This run uses the ASAP7 PDK with modified .lib files. The gates' delay, capacitance and power values were changed, so the results differ from those of the original ASAP7. The other PDK files (.lef, .gds, wire RC) are unchanged.

[src/rtl/frame_pkg.sv]
// Frame geometry defaults and receive-FSM state type, shared by the pixel writer,
// the frame buffer and the processing stage.
package frame_pkg;

  localparam int IMG_WIDTH  = 1280;
  localparam int IMG_HEIGHT = 720;
  localparam int PIXEL_BITS = 24;
  localparam int MEM_DEPTH  = IMG_WIDTH * IMG_HEIGHT;
  localparam int ADDR_WIDTH = $clog2(MEM_DEPTH);

  typedef enum logic [2:0] {
    IDLE  = 3'd0,
    GET_R = 3'd1,
    GET_G = 3'd2,
    GET_B = 3'd3,
    DONE  = 3'd4
  } state_t;

endpackage

[src/rtl/uart_pixel_writer.sv]
// Packs UART bytes (R,G,B order) into 24-bit pixels written at raster addresses.
// Optional inter-byte timeout: define UART_PIXEL_WRITER_TIMEOUT_EN.
module uart_pixel_writer #(
  parameter int IMG_WIDTH  = frame_pkg::IMG_WIDTH,
  parameter int IMG_HEIGHT = frame_pkg::IMG_HEIGHT,
  parameter int PIXEL_BITS = frame_pkg::PIXEL_BITS,
`ifdef UART_PIXEL_WRITER_TIMEOUT_EN
  parameter int TIMEOUT_CYCLES = 1_000_000,
`endif
  localparam int MEM_DEPTH  = IMG_WIDTH * IMG_HEIGHT,
  localparam int ADDR_WIDTH = $clog2(MEM_DEPTH)
) (
  input  logic                  clk,
  input  logic                  reset,
  input  logic                  start,
  input  logic [7:0]            rx_data,
  input  logic                  rx_valid,
  output logic [ADDR_WIDTH-1:0] wr_addr,
  output logic [PIXEL_BITS-1:0] wr_data,
  output logic                  wr_en,
  output logic                  busy,
  output logic                  frame_done,
  output logic                  sync_err
);

  import frame_pkg::state_t;
  import frame_pkg::IDLE;
  import frame_pkg::GET_R;
  import frame_pkg::GET_G;
  import frame_pkg::GET_B;
  import frame_pkg::DONE;

  state_t                state_r;
  state_t                next_state_s;
  logic [7:0]            r_r;
  logic [7:0]            g_r;
  logic [ADDR_WIDTH-1:0] addr_cnt_r;
  logic [ADDR_WIDTH-1:0] wr_addr_r;
  logic [PIXEL_BITS-1:0] wr_data_r;
  logic                  wr_en_r;
  logic                  busy_r;
  logic                  frame_done_r;
  logic                  sync_err_r;
  logic                  last_pix_s;
  logic                  timeout_s;

  assign last_pix_s = (addr_cnt_r == ADDR_WIDTH'(MEM_DEPTH - 1));

`ifdef UART_PIXEL_WRITER_TIMEOUT_EN
  localparam int TMO_W = $clog2(TIMEOUT_CYCLES + 1);
  logic [TMO_W-1:0] tmo_cnt_r;

  // Counts idle cycles mid-pixel only; GET_R and any accepted byte clear it.
  always_ff @(posedge clk) begin
    if (reset) begin
      tmo_cnt_r <= TMO_W'(0);
    end else if ((state_r == GET_G || state_r == GET_B) && !rx_valid && !timeout_s) begin
      tmo_cnt_r <= tmo_cnt_r + TMO_W'(1);
    end else begin
      tmo_cnt_r <= TMO_W'(0);
    end
  end

  assign timeout_s = (state_r == GET_G || state_r == GET_B) && !rx_valid &&
                     (tmo_cnt_r == TMO_W'(TIMEOUT_CYCLES - 1));
`else
  assign timeout_s = 1'b0;
`endif

  always_ff @(posedge clk) begin
    if (reset) begin
      state_r <= IDLE;
    end else begin
      state_r <= next_state_s;
    end
  end

  always_comb begin
    next_state_s = state_r;
    case (state_r)
      IDLE: begin
        if (start) next_state_s = GET_R;
        else       next_state_s = IDLE;
      end
      GET_R: begin
        if (rx_valid) next_state_s = GET_G;
        else          next_state_s = GET_R;
      end
      GET_G: begin
        if (rx_valid)       next_state_s = GET_B;
        else if (timeout_s) next_state_s = GET_R;
        else                next_state_s = GET_G;
      end
      GET_B: begin
        if (rx_valid)       next_state_s = last_pix_s ? DONE : GET_R;
        else if (timeout_s) next_state_s = GET_R;
        else                next_state_s = GET_B;
      end
      DONE:    next_state_s = IDLE;
      default: next_state_s = IDLE;
    endcase
  end

  // busy also covers DONE so it stays high through the final write cycle
  // and drops together with the frame_done pulse.
  always_ff @(posedge clk) begin
    if (reset) begin
      r_r          <= 8'h00;
      g_r          <= 8'h00;
      addr_cnt_r   <= ADDR_WIDTH'(0);
      wr_addr_r    <= ADDR_WIDTH'(0);
      wr_data_r    <= PIXEL_BITS'(0);
      wr_en_r      <= 1'b0;
      busy_r       <= 1'b0;
      frame_done_r <= 1'b0;
      sync_err_r   <= 1'b0;
    end else begin
      wr_en_r      <= (state_r == GET_B) && rx_valid;
      busy_r       <= (next_state_s != IDLE);
      frame_done_r <= (state_r == DONE);
      sync_err_r   <= timeout_s;
      if (state_r == IDLE && start) begin
        addr_cnt_r <= ADDR_WIDTH'(0);
      end
      if (state_r == GET_R && rx_valid) begin
        r_r <= rx_data;
      end
      if (state_r == GET_G && rx_valid) begin
        g_r <= rx_data;
      end
      if (state_r == GET_B && rx_valid) begin
        wr_data_r <= {r_r, g_r, rx_data};
        wr_addr_r <= addr_cnt_r;
        if (!last_pix_s) begin
          addr_cnt_r <= addr_cnt_r + ADDR_WIDTH'(1);
        end
      end
    end
  end

  assign wr_addr    = wr_addr_r;
  assign wr_data    = wr_data_r;
  assign wr_en      = wr_en_r;
  assign busy       = busy_r;
  assign frame_done = frame_done_r;
  assign sync_err   = sync_err_r;

endmodule

[config.mk]
export PLATFORM = asap7
export DESIGN_NAME = uart_pixel_writer
export DESIGN_NICKNAME = d
export VERILOG_FILES = /design/src/rtl/frame_pkg.sv /design/src/rtl/uart_pixel_writer.sv
export SDC_FILE = /design/constraint.sdc
export NUM_CORES = 1
export LEC_CHECK = 0
export BC_NLDM_LIB_FILES = /design/modified/asap7sc7p5t_AO_RVT_FF_nldm_211120.lib /design/modified/asap7sc7p5t_INVBUF_RVT_FF_nldm_220122.lib /design/modified/asap7sc7p5t_OA_RVT_FF_nldm_211120.lib /design/modified/asap7sc7p5t_SIMPLE_RVT_FF_nldm_211120.lib /design/modified/asap7sc7p5t_SEQ_RVT_FF_nldm_220123.lib
export BUFFER_PORTS_ARGS = -buffer_cell BUFx2_ASAP7_75t_R
export CAP_MARGIN = 20
export CORE_MARGIN = 1
export CORE_UTILIZATION = 50
export CORNER = BC
export CTS_CLUSTER_DIAMETER = 20
export DETAILED_ROUTE_END_ITERATION = 7
export PLACE_DENSITY_LB_ADDON = 0.08
export SETUP_SLACK_MARGIN = 5.0
export SLEW_MARGIN = 40
export SYNTH_ARGS = -nofsm -noshare
export SYNTH_HDL_FRONTEND = slang
export SYNTH_SLANG_ARGS = --single-unit
[constraint.sdc]
# times in ps, capacitances in fF
create_clock -name clk -period 810 [get_ports clk]
set_input_delay 81 -clock clk [delete_from_list [all_inputs] [get_ports clk]]
set_output_delay 81 -clock clk [all_outputs]
set_load 5 [all_outputs]
[asap7_excerpts/config.mk]
# Excerpt of asap7/config.mk
# A value set with ?= is a default, which the design's own settings replace.
export DONT_USE_CELLS          = *x1p*_ASAP7* *xp*_ASAP7*
export DONT_USE_CELLS          += SDF* ICG*
export PLACE_DENSITY ?= 0.60
export MIN_ROUTING_LAYER       ?= M2
export MIN_CLK_ROUTING_LAYER   ?= M4
export MAX_ROUTING_LAYER       ?= M7
[asap7_excerpts/tech.lef]
# Excerpt of asap7/lef/asap7_tech_1x_201209.lef
LAYER M1
  TYPE ROUTING ;
  DIRECTION VERTICAL ;
  PITCH 0.036 ;
  WIDTH 0.018 ;
END M1
LAYER M2
  TYPE ROUTING ;
  DIRECTION HORIZONTAL ;
  WIDTH 0.018 ;
  PITCH 0.045 0.036 ;
END M2
LAYER M3
  TYPE ROUTING ;
  DIRECTION VERTICAL ;
  PITCH 0.036 ;
  WIDTH 0.018 ;
END M3
LAYER M4
  TYPE ROUTING ;
  DIRECTION HORIZONTAL ;
  PITCH 0.048 ;
  WIDTH 0.024 ;
END M4
LAYER M5
  TYPE ROUTING ;
  DIRECTION VERTICAL ;
  PITCH 0.048 ;
  WIDTH 0.024 ;
END M5
LAYER M6
  TYPE ROUTING ;
  DIRECTION HORIZONTAL ;
  PITCH 0.064 ;
  WIDTH 0.032 ;
END M6
LAYER M7
  TYPE ROUTING ;
  DIRECTION VERTICAL ;
  PITCH 0.064 ;
  WIDTH 0.032 ;
  TYPE ROUTING ;
  DIRECTION VERTICAL ;
END M7
# Excerpt of asap7/lef/asap7sc7p5t_28_R_1x_220121a.lef
SITE asap7sc7p5t
  CLASS CORE ;
  SIZE 0.054 BY 0.270 ;
END asap7sc7p5t
[asap7_excerpts/setRC.tcl]
# Excerpt of asap7/setRC.tcl
# kohm/um and fF/um, for estimates until the routed wires are extracted.
set_layer_rc -layer M2 -resistance 4.62311E-02 -capacitance 1.84542E-01
set_layer_rc -layer M3 -resistance 3.63251E-02 -capacitance 1.53955E-01
set_layer_rc -layer M4 -resistance 2.03083E-02 -capacitance 1.89434E-01
set_layer_rc -layer M5 -resistance 1.93005E-02 -capacitance 1.71593E-01
set_layer_rc -layer M6 -resistance 1.18619E-02 -capacitance 1.76146E-01
set_layer_rc -layer M7 -resistance 1.25311E-02 -capacitance 1.47030E-01
set_wire_rc -signal -resistance 3.23151E-02 -capacitance 1.73323E-01
set_wire_rc -clock -resistance 5.13971E-02 -capacitance 1.44549E-01
[asap7_excerpts/modified/cells.lib]
/* Modified .lib (not the original ASAP7 values) */
/* An excerpt, not the whole library; the values are the modified ones that the flow read. It holds,
   for a selection of cell families, the type with the most total area after synthesis (run 1). It
   also covers part of the worst setup path after layout (run 1). Some of that path's arcs have
   their delay table, with only the index points near the path's slews and loads. Where several
   tables fit an arc's edges, the slowest sets its delay; tables that set no delay on this path are
   left out. The other tables are samples, cut to their first index points. Units and nominal
   conditions, the same in each file, are given once. Everything else is left out. */
/* /design/modified/asap7sc7p5t_AO_RVT_FF_nldm_211120.lib (modified) */
library (asap7sc7p5t_AO_RVT_FF_nldm_211120) {
  delay_model : table_lookup;
  capacitive_load_unit (1,ff);
  leakage_power_unit : "1pW";
  time_unit : "1ps";
  voltage_unit : "1V";
  nom_voltage : 0.77;
  lu_table_template (delay_template_7x7_x1) {
    variable_1 : input_net_transition;
    variable_2 : total_output_net_capacitance;
  }
  cell (AO21x1_ASAP7_75t_R) {
    area : 0.08748;
    leakage_power () {
      value : 36.9068;
    }
    pin (Y) {
      direction : output;
      function : "(A1 * A2) + (B)";
      timing () {
        related_pin : "A1";
        timing_sense : positive_unate;
        timing_type : combinational;
        cell_rise (delay_template_7x7_x1) {
          index_1 ("5, 10, 20");
          index_2 ("0.72, 1.44");
          values ( \
            "14.3974, 17.0535", \
            "15.4226, 18.0829", \
            "17.1199, 19.8289" \
          );
        }
      }
    }
    pin (A1) {
      direction : input;
      capacitance : 0.719209;
    }
    pin (A2) {
      direction : input;
      capacitance : 0.735641;
    }
    pin (B) {
      direction : input;
      capacitance : 0.735977;
    }
  }
}
/* /design/modified/asap7sc7p5t_INVBUF_RVT_FF_nldm_220122.lib (modified) */
library (asap7sc7p5t_INVBUF_RVT_FF_nldm_211120) {
  lu_table_template (delay_template_7x7_x1) {
    variable_1 : input_net_transition;
    variable_2 : total_output_net_capacitance;
  }
  cell (BUFx2_ASAP7_75t_R) {
    area : 0.0729;
    leakage_power () {
      value : 77.411;
    }
    pin (Y) {
      direction : output;
      function : "A";
      timing () {
        related_pin : "A";
        timing_sense : positive_unate;
        timing_type : combinational;
        cell_rise (delay_template_7x7_x1) {
          index_1 ("5, 10, 20");
          index_2 ("1.44, 2.88, 5.76");
          values ( \
            "17.3246, 20.4468, 25.9833", \
            "19.4062, 22.5206, 28.0604", \
            "23.0954, 26.1903, 31.7161" \
          );
        }
      }
    }
    pin (A) {
      direction : input;
      capacitance : 0.68091;
    }
  }
  cell (INVx1_ASAP7_75t_R) {
    area : 0.04374;
    leakage_power () {
      value : 23.1575;
    }
    pin (Y) {
      direction : output;
      function : "!A";
      timing () {
        related_pin : "A";
        timing_sense : negative_unate;
        timing_type : combinational;
        cell_fall (delay_template_7x7_x1) {
          index_1 ("80, 160");
          index_2 ("2.88, 5.76, 11.52");
          values ( \
            "42.7574, 63.4159, 94.4023", \
            "54.58, 81.6018, 123.6" \
          );
        }
      }
    }
    pin (A) {
      direction : input;
      capacitance : 0.752088;
    }
  }
}
/* /design/modified/asap7sc7p5t_OA_RVT_FF_nldm_211120.lib (modified) */
library (asap7sc7p5t_OA_RVT_FF_nldm_211120) {
  lu_table_template (delay_template_7x7_x1) {
    variable_1 : input_net_transition;
    variable_2 : total_output_net_capacitance;
  }
  power_lut_template (power_template_7x7_x1) {
    variable_1 : input_transition_time;
    variable_2 : total_output_net_capacitance;
  }
  cell (OA211x2_ASAP7_75t_R) {
    area : 0.11664;
    leakage_power () {
      value : 90.0934;
    }
    pin (Y) {
      direction : output;
      function : "(A1 * B * C) + (A2 * B * C)";
      timing () {
        related_pin : "C";
        timing_sense : positive_unate;
        timing_type : combinational;
        when : "(A1 * A2 * B)";
        cell_fall (delay_template_7x7_x1) {
          index_1 ("40, 80, 160, 320");
          index_2 ("1.44, 2.88");
          values ( \
            "57.7881, 62.1165", \
            "75.6354, 80.2407", \
            "101.545, 106.611", \
            "140.237, 145.937" \
          );
        }
      }
      internal_power () {
        related_pin : "C";
        when : "(!A1 * A2 * B)";
        rise_power (power_template_7x7_x1) {
          index_1 ("5, 10");
          index_2 ("1.44, 2.88");
          values ( \
            "0.140285, 0.143953", \
            "0.138984, 0.142527" \
          );
        }
      }
    }
    pin (A1) {
      direction : input;
      capacitance : 0.616929;
    }
    pin (A2) {
      direction : input;
      capacitance : 0.650278;
    }
    pin (B) {
      direction : input;
      capacitance : 0.498199;
    }
    pin (C) {
      direction : input;
      capacitance : 0.509878;
    }
  }
}
/* /design/modified/asap7sc7p5t_SIMPLE_RVT_FF_nldm_211120.lib (modified) */
library (asap7sc7p5t_SIMPLE_RVT_FF_nldm_250407) {
  lu_table_template (delay_template_7x7) {
    variable_1 : input_net_transition;
    variable_2 : total_output_net_capacitance;
  }
  power_lut_template (power_template_7x7) {
    variable_1 : input_transition_time;
    variable_2 : total_output_net_capacitance;
  }
  cell (AND2x2_ASAP7_75t_R) {
    area : 0.08748;
    cell_leakage_power : 80.4228;
    leakage_power () {
      value : 80.4228;
    }
    pin (Y) {
      direction : output;
      function : "(A * B)";
    }
    pin (A) {
      direction : input;
      capacitance : 0.52594;
    }
    pin (B) {
      direction : input;
      capacitance : 0.53662;
    }
  }
  cell (AND4x1_ASAP7_75t_R) {
    area : 0.10206;
    pin (Y) {
      direction : output;
      function : "(A * B * C * D)";
      timing () {
        related_pin : "C";
        timing_sense : positive_unate;
        timing_type : combinational;
        cell_rise (delay_template_7x7) {
          index_1 ("40, 80, 160, 320");
          index_2 ("5.76, 11.52, 23.04");
          values ( \
            "82.8346, 113.593, 173.319", \
            "90.162, 121.25, 181.31", \
            "101.444, 132.486, 192.755", \
            "118.809, 150.542, 210.904" \
          );
        }
      }
    }
    pin (A) {
      direction : input;
      capacitance : 0.611559;
    }
    pin (B) {
      direction : input;
      capacitance : 0.570889;
    }
    pin (C) {
      direction : input;
      capacitance : 0.569263;
    }
    pin (D) {
      direction : input;
      capacitance : 0.585952;
    }
  }
  cell (NAND2x1_ASAP7_75t_R) {
    area : 0.08748;
    cell_leakage_power : 40.1625;
    leakage_power () {
      value : 40.1625;
    }
    pin (Y) {
      direction : output;
      function : "(!A) + (!B)";
      timing () {
        related_pin : "A";
        timing_sense : negative_unate;
        timing_type : combinational;
        cell_rise (delay_template_7x7) {
          index_1 ("5, 10, 20");
          index_2 ("0.72, 1.44");
          values ( \
            "10.159, 12.7819", \
            "12.3061, 14.9447", \
            "16.1055, 19.2451" \
          );
        }
      }
      internal_power () {
        related_pin : "B";
        rise_power (power_template_7x7) {
          index_1 ("5, 10");
          index_2 ("0.72, 1.44");
          values ( \
            "0.196834, 0.215203", \
            "0.179524, 0.195461" \
          );
        }
      }
    }
    pin (A) {
      direction : input;
      capacitance : 1.01424;
    }
    pin (B) {
      direction : input;
      capacitance : 1.01572;
    }
  }
  cell (NOR2x1_ASAP7_75t_R) {
    area : 0.08748;
    cell_leakage_power : 27.9825;
    leakage_power () {
      value : 27.9825;
    }
    pin (Y) {
      direction : output;
      function : "(!A * !B)";
      timing () {
        related_pin : "A";
        timing_sense : negative_unate;
        timing_type : combinational;
        cell_rise (delay_template_7x7) {
          index_1 ("5, 10, 20");
          index_2 ("0.72, 1.44");
          values ( \
            "10.8458, 13.8654", \
            "12.7939, 15.91", \
            "15.3038, 19.0189" \
          );
        }
      }
    }
    pin (A) {
      direction : input;
      capacitance : 1.03497;
    }
    pin (B) {
      direction : input;
      capacitance : 1.04898;
    }
  }
  cell (OR3x1_ASAP7_75t_R) {
    area : 0.08748;
    cell_leakage_power : 34.9472;
    leakage_power () {
      value : 34.9472;
    }
    pin (Y) {
      direction : output;
      function : "(A) + (B) + (C)";
      timing () {
        related_pin : "A";
        timing_sense : positive_unate;
        timing_type : combinational;
        cell_rise (delay_template_7x7) {
          index_1 ("5, 10, 20");
          index_2 ("0.72, 1.44, 2.88");
          values ( \
            "12.2822, 14.8413, 19.6379", \
            "14.0124, 16.5747, 21.3806", \
            "16.3757, 18.975, 23.8466" \
          );
        }
      }
    }
    pin (A) {
      direction : input;
      capacitance : 0.666769;
    }
    pin (B) {
      direction : input;
      capacitance : 0.625451;
    }
    pin (C) {
      direction : input;
      capacitance : 0.659193;
    }
  }
  cell (TIELOx1_ASAP7_75t_R) {
    area : 0.04374;
    cell_leakage_power : 0.741239;
    leakage_power () {
      value : 0.741239;
    }
    pin (L) {
      direction : output;
      function : "0";
    }
  }
  cell (XNOR2x2_ASAP7_75t_R) {
    area : 0.16038;
    cell_leakage_power : 129.667;
    leakage_power () {
      value : 129.667;
    }
    pin (Y) {
      direction : output;
      function : "(A * B) + (!A * !B)";
      timing () {
        related_pin : "A";
        timing_sense : non_unate;
        timing_type : combinational;
        cell_rise (delay_template_7x7) {
          index_1 ("5, 10, 20");
          index_2 ("1.44, 2.88, 5.76");
          values ( \
            "28.6147, 31.7437, 37.3614", \
            "30.2092, 33.3456, 38.9577", \
            "32.9998, 36.1323, 41.7588" \
          );
        }
      }
    }
    pin (A) {
      direction : input;
      capacitance : 0.995661;
    }
    pin (B) {
      direction : input;
      capacitance : 0.933193;
    }
  }
}
/* /design/modified/asap7sc7p5t_SEQ_RVT_FF_nldm_220123.lib (modified) */
library (asap7sc7p5t_SEQ_RVT_FF_nldm_220123) {
  lu_table_template (delay_template_7x7) {
    variable_1 : input_net_transition;
    variable_2 : total_output_net_capacitance;
  }
  power_lut_template (passive_power_template_7x1) {
    variable_1 : input_transition_time;
  }
  cell (DFFHQNx1_ASAP7_75t_R) {
    area : 0.2916;
    leakage_power () {
      value : 69.3211;
    }
    pin (QN) {
      direction : output;
      function : "IQN";
      timing () {
        related_pin : "CLK";
        timing_sense : non_unate;
        timing_type : rising_edge;
        cell_rise (delay_template_7x7) {
          index_1 ("40, 80, 160");
          index_2 ("5.76, 11.52, 23.04");
          values ( \
            "101.741, 129.027, 181.026", \
            "109.994, 137.263, 189.282", \
            "120.716, 148.01, 200.031" \
          );
        }
      }
    }
    pin (CLK) {
      direction : input;
      capacitance : 0.563771;
      internal_power () {
        when : "(!D * !QN)";
        fall_power (passive_power_template_7x1) {
          index_1 ("5, 10");
          values ( \
            "0.416065, 0.412706" \
          );
        }
      }
    }
    pin (D) {
      direction : input;
      capacitance : 0.671058;
    }
    ff (IQN,IQNN) {
      clocked_on : "CLK";
      next_state : "!D";
    }
  }
}
# results with the modified .lib
# Word-level counts from Yosys, hierarchy flattened
# Cells that the tools add are included.
# W data, S select, Z words.
# word_totals
latchBits	0
memories	0
ram_bits	0
regBits	86
word_cells	30
mem_bits_ro	0
out_inout_bits	48
# op_classes
n_shift	0
bitwise_logic	0
n_reduce_logical	6
muxes	9
n_lt_le_gt_ge	0
n_eq_ne	5
multipliers	0
add_sub_neg	1
div	0
# op_table
op	count
$mux W20	3
$add A20 B1 Y20 const B	1
$eq A20 B20 Y1 const B	1
$pmux W3 S4	1
$eq A3 B2 Y1 const B	2
$mux W3	2
$logic_and A1 B1 Y1	4
$eq A3 B1 Y1 const B	1
$eq A3 B3 Y1 const B	1
$logic_not A3 Y1	1
$reduce_bool A3 Y1	1
$mux W1	2
$mux W2	1

# Longest topological paths before layout
# Gate-level depths: netlist (run 1).
# depth
ltp_word	5
depth_mapped	8

# Worst setup path after synthesis (run 1)
# OpenSTA, ideal clock, no wires.
# synth_timing
path_type	reg2reg
start	reg state_r[0]
end	reg addr_cnt_r[10]
n_path_buf	2
period_less_slack_ps	339.1
required_ps	783.7
slack_ps	470.9
stages_incl_launch_ff	8
arrival_time_ps	312.8
cell_sequence	DFFHQNx1 -> INVx1 -> AND4x1 -> BUFx3 -> OA211x2 -> BUFx6f -> AND3x1 -> OA21x2
# synth_via
elab_chain_len	5
# synth_rtl
element	line	text
start, declared	uart_pixel_writer.sv:33	state_t state_r;
start signal, assigned	uart_pixel_writer.sv:74	state_r <= next_state_s;
$logic_not A3 Y1	uart_pixel_writer.sv:122	if (state_r == IDLE && start) begin
$logic_and A1 B1 Y1	uart_pixel_writer.sv:122	
$mux W20	uart_pixel_writer.sv:122	
$mux W20	uart_pixel_writer.sv:134	if (!last_pix_s) begin
$mux W20 (*)	uart_pixel_writer.sv:131	if (state_r == GET_B && rx_valid) begin
end signal, assigned	uart_pixel_writer.sv:135	addr_cnt_r <= addr_cnt_r + ADDR_WIDTH'(1);
end, declared	uart_pixel_writer.sv:37	logic [ADDR_WIDTH-1:0] addr_cnt_r;
# Every way passes the cells marked *; elsewhere a longest branch is shown, timed or not.
# A chain may end at the register's enable or synchronous reset.

# Final worst setup path (run 1)
# layout_timing
start	reg state_r[1]
end	reg addr_cnt_r[14]
# The elaborated chain is that of the path after synthesis.

# The excerpt's cells in the synthesized netlist (run 1)
# synth_cell_usage
cell_type	count	area_um2
DFFHQNx1	86	25.078
OA211x2	66	7.698
NAND2x1	59	5.161
INVx1	70	3.062
BUFx2	22	1.604
OR3x1	14	1.225
AO21x1	10	0.875
XNOR2x2	5	0.802
NOR2x1	9	0.787
AND2x2	6	0.525
AND4x1	3	0.306
TIELOx1	1	0.044
types not in the excerpt (19)	77	8.558
total	428	55.725

# Worst setup path after layout (run 1), arc by arc
# Extracted parasitics: loads include the wires, and delays are computed at the effective capacitance, not at the whole load.
# layout_launch
path_type	reg2reg
launch_clock_arrival_ps	70.5
# layout_arcs
cell_type	pins	edges	input_wire_delay_ps	in_slew_ps	fanout	load_cap_fF	arc_delay_ps
DFFHQNx1	CLK to QN	rise to rise	0.0	43.7	9	8.32	114.3
AND4x1	C to Y	rise to rise	0.6	99.9	10	12.10	124.9
INVx1	A to Y	rise to fall	2.2	159.3	4	4.13	65.9
OA211x2	C to Y	fall to fall	0.3	93.8	1	0.72	77.8
OA21x2	A1 to Y	fall to fall	0.0	17.3	1	0.88	27.6
# layout_capture
arrival_time_ps	484.3
required_ps	878.0
slack_ps	393.6

# results with the modified .lib
==> metrics.md, run 1 <==
| Metric | Value |
|---|---|
| Reg2reg start | state_r[1] |
| Synth area leader | DFFHQNx1 |
| M4 wire length | 66 um |
| Setup ws final | 394 ps |
| Crit Path Class | flop to flop |
| Crit end category | flop |
| Worst setup path startpoint | state_r[1] |
| Clk buf depth | 2 |
| Worst Tran Pin Value | 160 ps |
| 1st-pass router iterations | 4 |
| Syn_nets | 440 |
| Fill count | 575 |
| Die X | 12.6 um |
| Most common cell after layout, fill and taps aside | DFFHQNx1 |
| First-pass GRT wire length | 1580 um |
| Vias per std cell | 6.68 |
| CP Capture Point | addr_cnt_r[14] |
| Routed len/inst | 1.75 um |
| Cts hold-fix bufs | 0 |
| Mapped Cells | 428 |
| GRT Resource Usage Total | 0.0747 |
| NumNets Final | 487 |
| Worst path arrival time | 484 ps |
| Total negative slack | 0 ps |
| CTS tree | built |
| Worst ir drop on vdd | 0.00131 V |
| Post-synthesis register bit count | 86 |
| Status | finished clean |
| Largest cells by area after synthesis | DFFHQNx1 (45%), OA211x2 (14%), NAND2x1 (9.3%) |
| Reg2Reg Setup Slack | 394 ps |
| Routed wire length | 970 um |
| Setup Fix Bufs, Post-CTS | 0 |
| Slew headroom | 0.501 |
| Number of cells on the worst reg-to-reg path | 4 |
| Synth Flop Type | DFFHQNx1 |
| Worst hold path type | input pin to flop |
| Full die area | 158 um^2 |
| DRC viols | 0 |
| WP data required | 878 ps |
| Ys Warns | 1 |
| Core area | 108 um^2 |
| Most frequent cells in the layout | DFFHQNx1 (86), INVx1 (69), BUFx2 (68), OA211x2 (66), NAND2x1 (59) |
| Final Setup Violations | 0 |
| Netlist Area Pre-Place | 55.7 um^2 |
| Sequential share of power | 0.484 |
| Fraction of registers with async set/reset | 0 |
| Comb power frac | 0.129 |
| Hold Fails Final Rpt | 0 |
| RSZ-0062 raised after global routing | false |
| Int Pwr | 126 uW |
| Fin crit period | 416 ps |
| Avg Inst Size Synth | 0.130 um^2 |
| Critical path cell sequence | AND4x1 > INVx1 > OA211x2 > OA21x2 |
| Clock Latency Late Sink | 71 ps |
| Vias in the first global route | 3447 |
| Slew Viols, Final | 0 |
| Hpwl dp | 688 um |
| CTS clk-pin slew, worst paths | 44 ps |
| Synth top area share | 0.450 |
| Port-buffer cells | 58 |
| GR Overflow Total | 0 |
| Slowest-stage cell, CP | AND4x1 |
| Max stage delay on crit path | 125 ps |
| # IOs | 60 |
| Layout cell share with drive strength beyond 1 | 0.382 |
| Seq/Total Area, Yosys | 0.450 |
| WL M2 | 442 um |
| Initial core utilization | 0.516 |
| Pleak | 25.8 nW |
| Layout area overhead | 11.3% |
| Clock share of power | 0.387 |
| Fin Hold WS | 31.2 ps |
| Max-Cap Viols | 0 |
| H-tree levels | 3 |
| Dpl ws | 375 ps |
| Sw Ratio | 0.387 |
| Largest net degree at the start of global routing | 41 |
| Final worst path period share | 0.514 |
| Clock Skews | 7.33 ps |
| M3 WL | 430 um |
| CTS Sinks | 86 |
| Total CTS buffers | 9 |
| Vias | 3708 |
| Post-cts repair resize count | 0 |
| Post-route ant nets | 0 |
| Detailed Route Iter0 Violations | 66 |
| RD Place Congestion | 0.556 |
| Die height | 12.6 um |
| Netlist cell types | 31 |
| Pwr Density | 3310 nW/um^2 |
| Switch Pwr | 79.3 uW |
| Root buffer cell | BUFx2 |
| CP Launch Type | flop |
| CP max FO | 10 |
| ANT cells | 0 |
| Worst R2R End | addr_cnt_r[14] |
| Core Rows | 38 |
| Maximum clock frequency | 2.40 GHz |
## cell type report
cell class              instances  area (um^2)  area share
inverters                      72         3.21      0.0517
repair buffers                 64         4.93      0.0795
flip-flops and latches         86         25.1       0.404
multi-input cells             241         25.2       0.406
clock inverters                 3        0.219     0.00353
well taps                      76         2.22      0.0357
tie cells                       1       0.0437    0.000705
clock buffers                  12         1.14      0.0183
## cells in the mapped netlist (all sizes together) (5+ instances only)
master   n
DFFHQN  86
INV     72
OA211   66
NAND2   60
BUF     28
OR3     14
OR2     13
OR4     11
AO21    10
NOR2     9
AND2     7
OA21     7
OR5      7
AND3     6
OAI21    6
AOI21    5
XNOR2    5
## worst max-delay path: cells and delay by family (launching register included)
family                 cells  cell delay, ps
AOI/OAI and AO/OA          2             105
buffers and inverters      1              66
DFF                        1             114
and+or+nand+nor            1             125
## sequential cells by signal, indices dropped and copies added, names as in the netlist
signal	cells
addr_cnt_r	20
busy	1
frame_done	1
g_r	8
r_r	8
state_r	3
wr_addr	20
wr_data	24
wr_en	1
## cell families after synthesis
family | count (synthesis) | synth area share
XOR/XNOR | 5 | 0.0144
AO/OA/AOI/OAI | 100 | 0.209
flip-flops | 86 | 0.450
buffers and inverters | 100 | 0.0976
AND/OR/NAND/NOR | 136 | 0.228
other | 1 | 0.000785
## power by group through the flow
stage | Combinational (mW) | Sequential (mW) | Clock, mW
after global placement | 0.0263 | 0.103 | 0
after CTS | 0.0267 | 0.0993 | 0.0804
after detailed placement | 0.0265 | 0.103 | 0
after floorplan | 0.0224 | 0.102 | 0
after global routing | 0.0280 | 0.0997 | 0.0852
final | 0.0265 | 0.0993 | 0.0793
## metal layers
| metal | vias up | share of wire | global-route usage |
|---|---|---|---|
| M6 | 0 | 0 | 0 |
| M5 | 0 | 0.031 | 0.0247 |
| M7 | - | 0 | 0 |
| M4 | 41 | 0.068 | 0.0254 |
| M2 | 1961 | 0.46 | 0.184 |
| M3 | 175 | 0.44 | 0.134 |
| M1 | 1531 | - | - |
## through the flow
stage	total power, mW	instance area, um^2	cells	util
final	0.205	62.0	555	0.574
after global routing	0.213	62.0	555	0.574
after CTS	0.206	62.0	555	0.574
after detailed placement	0.129	60.7	540	0.561
after global placement	0.129	60.2	537	0.557
after floorplan	0.124	55.7	428	-
## worst min path at each step
stage                     depth (start not counted)  startpoint              to
after CTS                                         2       reset  addr_cnt_r[16]
after detailed placement                          1  wr_addr[0]      wr_addr[0]
final                                             2       reset   addr_cnt_r[2]
after floorplan                                   1  wr_addr[0]      wr_addr[0]
after global routing                              2       reset   addr_cnt_r[2]
after global placement                            1  wr_addr[0]      wr_addr[0]
Power figures use the tool's default switching activity.
==> run 2: changes to the inputs <==
clock period = 420 ps   (was 810 ps; I/O delays follow)
# results with the modified .lib
==> run 2 against run 1 <==
Compared with the run above: worst hold slack worse by 25 ps; final area up 0.96%; power up 100%; first-iteration DRC count up 130%; clock skew down 0.18 ps; final cell count up 1.6%; register-to-register slack worse by 360 ps; global-route usage up 0.44 points; count of clock-buffer cells in the layout down 1; largest power group unchanged.
==> metrics.md, run 2 (synthesis gave the netlist of run 1 again) <==
| Metric | Value |
|---|---|
| Post-DP Area | 60.5 um^2 |
| Max-Cap Viols | 0 |
| Most common cell after layout, fill and taps aside | DFFHQNx1 |
| Setup Fix Bufs, Post-CTS | 0 |
| Final worst path period share | 0.914 |
| Slew headroom | 0.601 |
| Worst hold path type | input pin to flop |
| Area of the multi-input gates | 25.2 um^2 |
| Routed len/inst | 1.78 um |
| Clock Skews | 7.15 ps |
| NumNets Final | 496 |
| Core area | 108 um^2 |
| Crit end category | flop |
| Vias | 3824 |
| DRC viols | 0 |
| Full die area | 158 um^2 |
| Fill count | 628 |
| M4 wire length | 72 um |
| Largest net degree at the start of global routing | 43 |
| # IOs | 60 |
| Worst Tran Pin Value | 128 ps |
| Maximum clock frequency | 2.61 GHz |
| Final Setup Violations | 0 |
| Die height | 12.6 um |
| Routed wire length | 1010 um |
| Hold Fails Final Rpt | 0 |
| Design Area, Final | 62.6 um^2 |
| Layout area overhead | 12.3% |
| GRT Resource Usage Total | 0.0791 |
| CTS clk-pin slew, worst paths | 46 ps |
| CTS Sinks | 86 |
| CP max FO | 42 |
| RD Place Congestion | 0.556 |
| Worst ir drop on vdd | 0.00288 V |
| Clk buf depth | 2 |
| Post-route ant nets | 0 |
| CTS tree | built |
| Slew Viols, Final | 0 |
| First-pass GRT wire length | 1670 um |
| Reg area | 25.1 um^2 |
| Core Rows | 38 |
| Die X | 12.6 um |
| Initial core utilization | 0.516 |
| Detailed Route Iter0 Violations | 149 |
| Port-buffer cells | 58 |
| Layout cell share with drive strength beyond 1 | 0.393 |
| GR Overflow Total | 0 |
| Vias per std cell | 6.78 |
| Pleak | 26.0 nW |
| 1st-pass router iterations | 7 |
| CP Launch Type | flop |
| Status | finished clean |
| Clock Latency Late Sink | 72 ps |
| Most frequent cells in the layout | DFFHQNx1 (86), BUFx2 (76), INVx1 (69), OA211x2 (66), NAND2x1 (59) |
| Total CTS buffers | 9 |
| Hpwl dp | 692 um |
| H-tree levels | 3 |
| Root buffer cell | BUFx2 |
| WP data required | 473 ps |
| Crit Path Class | flop to flop |
| Total negative slack | 0 ps |
| WL M2 | 458 um |
| M3 WL | 439 um |
| ANT cells | 0 |
| Fin crit period | 384 ps |
| Vias in the first global route | 3597 |
| Max reg flops | 24 |
| RSZ-0062 raised after global routing | false |
| Pwr Density | 6560 nW/um^2 |
| Worst path arrival time | 437 ps |
==> run 2: where the power goes <==
group | internal, mW | switching (mW) | leakage (nW) | total (mW)
Sequential | 0.184 | 0.00725 | 6.51 | 0.192
Clock | 0.0460 | 0.120 | 0.940 | 0.166
Combinational | 0.0173 | 0.0358 | 18.5 | 0.0531
==> run 2: final cells by class <==
type,count,share of cell area
clock buffer,11,0.0179
tie,1,0.000699
tap,76,0.0354
multi-input combinational,241,0.402
sequential,86,0.401
inverter,72,0.0512
timing repair buffer,73,0.0864
clock inverter,4,0.00559
==> run 2: stage by stage <==
| step | hold WS (ps) | worst slack [ps] | utilization | total power [mW] | std cells |
|---|---|---|---|---|---|
| finish | 6.07 | 36.3 | 0.579 | 0.411 | 564 |
| detailed placement | 66.9 | 48.7 | 0.560 | 0.250 | 540 |
| floorplan | 57.1 | 80.9 | - | 0.240 | 428 |
| global placement | 66.5 | 55.7 | 0.560 | 0.249 | 540 |
| CTS | 4.19 | 41.4 | 0.579 | 0.412 | 564 |
| global route | 0.547 | 27.6 | 0.579 | 0.426 | 564 |
==> run 2: per-layer routing <==
metal | GRT usage | part of all wire
M2 | 0.194 | 0.46
M3 | 0.140 | 0.44
M4 | 0.0244 | 0.072
M5 | 0.0316 | 0.035
M6 | 0 | 0
M7 | 0 | 0
==> run 2: path summary, 6_finish.rpt <==
kind,from,to,slack (ps),cells after the start
worst min register to register,wr_addr[0],wr_addr[0],71,1
worst max-delay path,state_r[0],wr_addr[10],36,4
worst max register to register,state_r[0],wr_addr[10],36,4
worst min-delay path,reset,addr_cnt_r[4],6,3
==> run 2: timing repair <==
item                      in CTS  in global routing
hold endpoints to repair      22                  0
gates resized for setup        0                  0
hold buffers                   9                  0
==> run 2: worst max-delay path: stages (launching register included) <==
cell and delay, ps:
DFFHQNx1 99, INVx1 40, AND4x2 92, BUFx3 72
OA211x2 51
==> run 3: changes to the inputs <==
clock period = 410 ps   (was 420 ps; I/O delays follow)
# results with the modified .lib
==> run 3 against run 2 <==
Compared with the run above: global-route usage is 0.20 points lower; final cell count increased by 0.53%; combinational power up 4.3%; die area is the same; largest cell class unchanged; highest routed layer unchanged.
==> metrics.md, run 3 (synthesis gave the netlist of run 1 again) <==
| Metric | Value |
|---|---|
| Status | finished clean |
| GRT Resource Usage Total | 0.0770 |
| Post-route ant nets | 0 |
| Full die area | 158 um^2 |
| Final Setup Violations | 0 |
| Core Rows | 38 |
| RD Place Congestion | 0.561 |
| Reg2reg start | state_r[1] |
| Crit end category | flop |
| Fin cells | 567 |
| CTS tree | built |
| Vias per std cell | 6.81 |
| Hpwl dp | 699 um |
| Placed cells | 543 |
| Largest net degree at the start of global routing | 43 |
| Worst Tran Pin Value | 127 ps |
| CTS Sinks | 86 |
| Dpl ws | 41.7 ps |
| Routed wire length | 990 um |
| Power Total | 423 uW |
| Setup ws final | 34.7 ps |
| Final worst path period share | 0.915 |
| Most frequent cells in the layout | DFFHQNx1 (86), BUFx2 (76), INVx1 (69), OA211x2 (66), NAND2x1 (59) |
| Hold Fails Final Rpt | 0 |
| ANT cells | 0 |
| Layout cell share with drive strength beyond 1 | 0.397 |
| Pleak | 26.6 nW |
| Worst path arrival time | 430 ps |
| Reg area | 25.1 um^2 |
| Slew Viols, Final | 0 |
| WP data required | 465 ps |
| Hold Crit Endpoint | addr_cnt_r[2] |
| Core area | 108 um^2 |
| Total negative slack | 0 ps |
| Root buffer cell | BUFx2 |
| CTS clk-pin slew, worst paths | 43 ps |
| Port-buffer cells | 58 |
| Total CTS buffers | 9 |
| Area of the multi-input gates | 25.2 um^2 |
| Initial core utilization | 0.516 |
| Max reg flops | 24 |
| Worst hold path type | input pin to flop |
| Clock Skews | 6.63 ps |
| Post-cts repair resize count | 0 |
| H-tree levels | 3 |
| GR Overflow Total | 0 |
| Die height | 12.6 um |
| Number of cells on the worst reg-to-reg path | 5 |
| Max-Cap Viols | 0 |
| Vias | 3860 |
| Maximum clock frequency | 2.66 GHz |
| Vias in the first global route | 3481 |
| Routed len/inst | 1.75 um |
| NumNets Final | 499 |
| Clock Latency Late Sink | 71 ps |
| Core Util, Final | 0.584 |
| Min-delay src | reset |
| 1st-pass router iterations | 6 |
| Most common cell after layout, fill and taps aside | DFFHQNx1 |
| Worst ir drop on vdd | 0.00313 V |
| CP max FO | 22 |
| RSZ-0062 raised after global routing | false |
| Detailed Route Iter0 Violations | 63 |
| Layout area overhead | 13.2% |
| CP Launch Type | flop |
| Die X | 12.6 um |
| Worst setup path startpoint | state_r[1] |
| Clk buf depth | 2 |
| Fill count | 596 |
| First-pass GRT wire length | 1610 um |
| # IOs | 60 |
| Crit Path Class | flop to flop |
| Fin crit period | 375 ps |
| Pwr Density | 6710 nW/um^2 |
| DRC viols | 0 |
| Reg2Reg Setup Slack | 35 ps |
| Worst R2R End | addr_cnt_r[0] |
| Worst Hold Depth | 3 |
| Slew headroom | 0.602 |
==> run 3: changes by cell type in the layout (fill, tap and decap cells not counted) <==
cell    delta
BUFx6f     +1
BUFx3      +2
INVx5      -1
INVx4      -2
BUFx8      +2
INVx3      +1
==> run 3: final cells by class <==
class | count | area share
repair buffers | 76 | 0.0908
tie cells | 1 | 0.000693
clock inverters | 2 | 0.00231
flip-flops and latches | 86 | 0.398
multi-input cells | 241 | 0.399
well taps | 76 | 0.0351
inverters | 72 | 0.0509
clock buffers | 13 | 0.0233
==> run 3: per-layer routing <==
layer | global-route usage | up-vias | wire, um
M1 | - | 1555 | -
M7 | 0 | - | 0
M5 | 0.0249 | 0 | 31
M6 | 0 | 0 | 0
M3 | 0.138 | 186 | 449
M4 | 0.0281 | 47 | 79
M2 | 0.188 | 2072 | 430
==> run 3: worst max-delay path by stage <==
stage | slack, ps | to
2_1_floorplan | 71 | addr_cnt_r[10]
3_3_place_gp | 48 | addr_cnt_r[5]
3_5_place_dp | 42 | wr_addr[6]
4_1_cts | 39 | addr_cnt_r[0]
5_1_grt | 24 | addr_cnt_r[0]
6_report | 35 | addr_cnt_r[0]
==> run 3: worst max-delay path: stages (launching register included) <==
cell and delay (ps):
DFFHQNx1 111, INVx2 27, AND4x2 85, BUFx3 53
AND2x2 51, OA21x2 29
==> run 3: metrics by stage <==
stage / hold slack (ps) / cell area [um^2]
finish: 6.88 / 63.1
global placement: 66.6 / 60.8
detailed placement: 67.1 / 60.8
CTS: 5.61 / 63.1
floorplan: 56.1 / 55.7
global route: 3.01 / 63.1
==> run 3: what timing repair did <==
item,in CTS,in global routing
hold buffers,9,0
endpoints found under the hold margin,21,0
setup buffers,0,0
==> run 3: where the power goes <==
group / internal (mW) / leakage (nW) / switching (mW)
Clock: 0.0585 / 1.10 / 0.114
Combinational: 0.0181 / 19.0 / 0.0373
Sequential: 0.189 / 6.51 / 0.00676
Total: 0.265 / 26.6 / 0.158
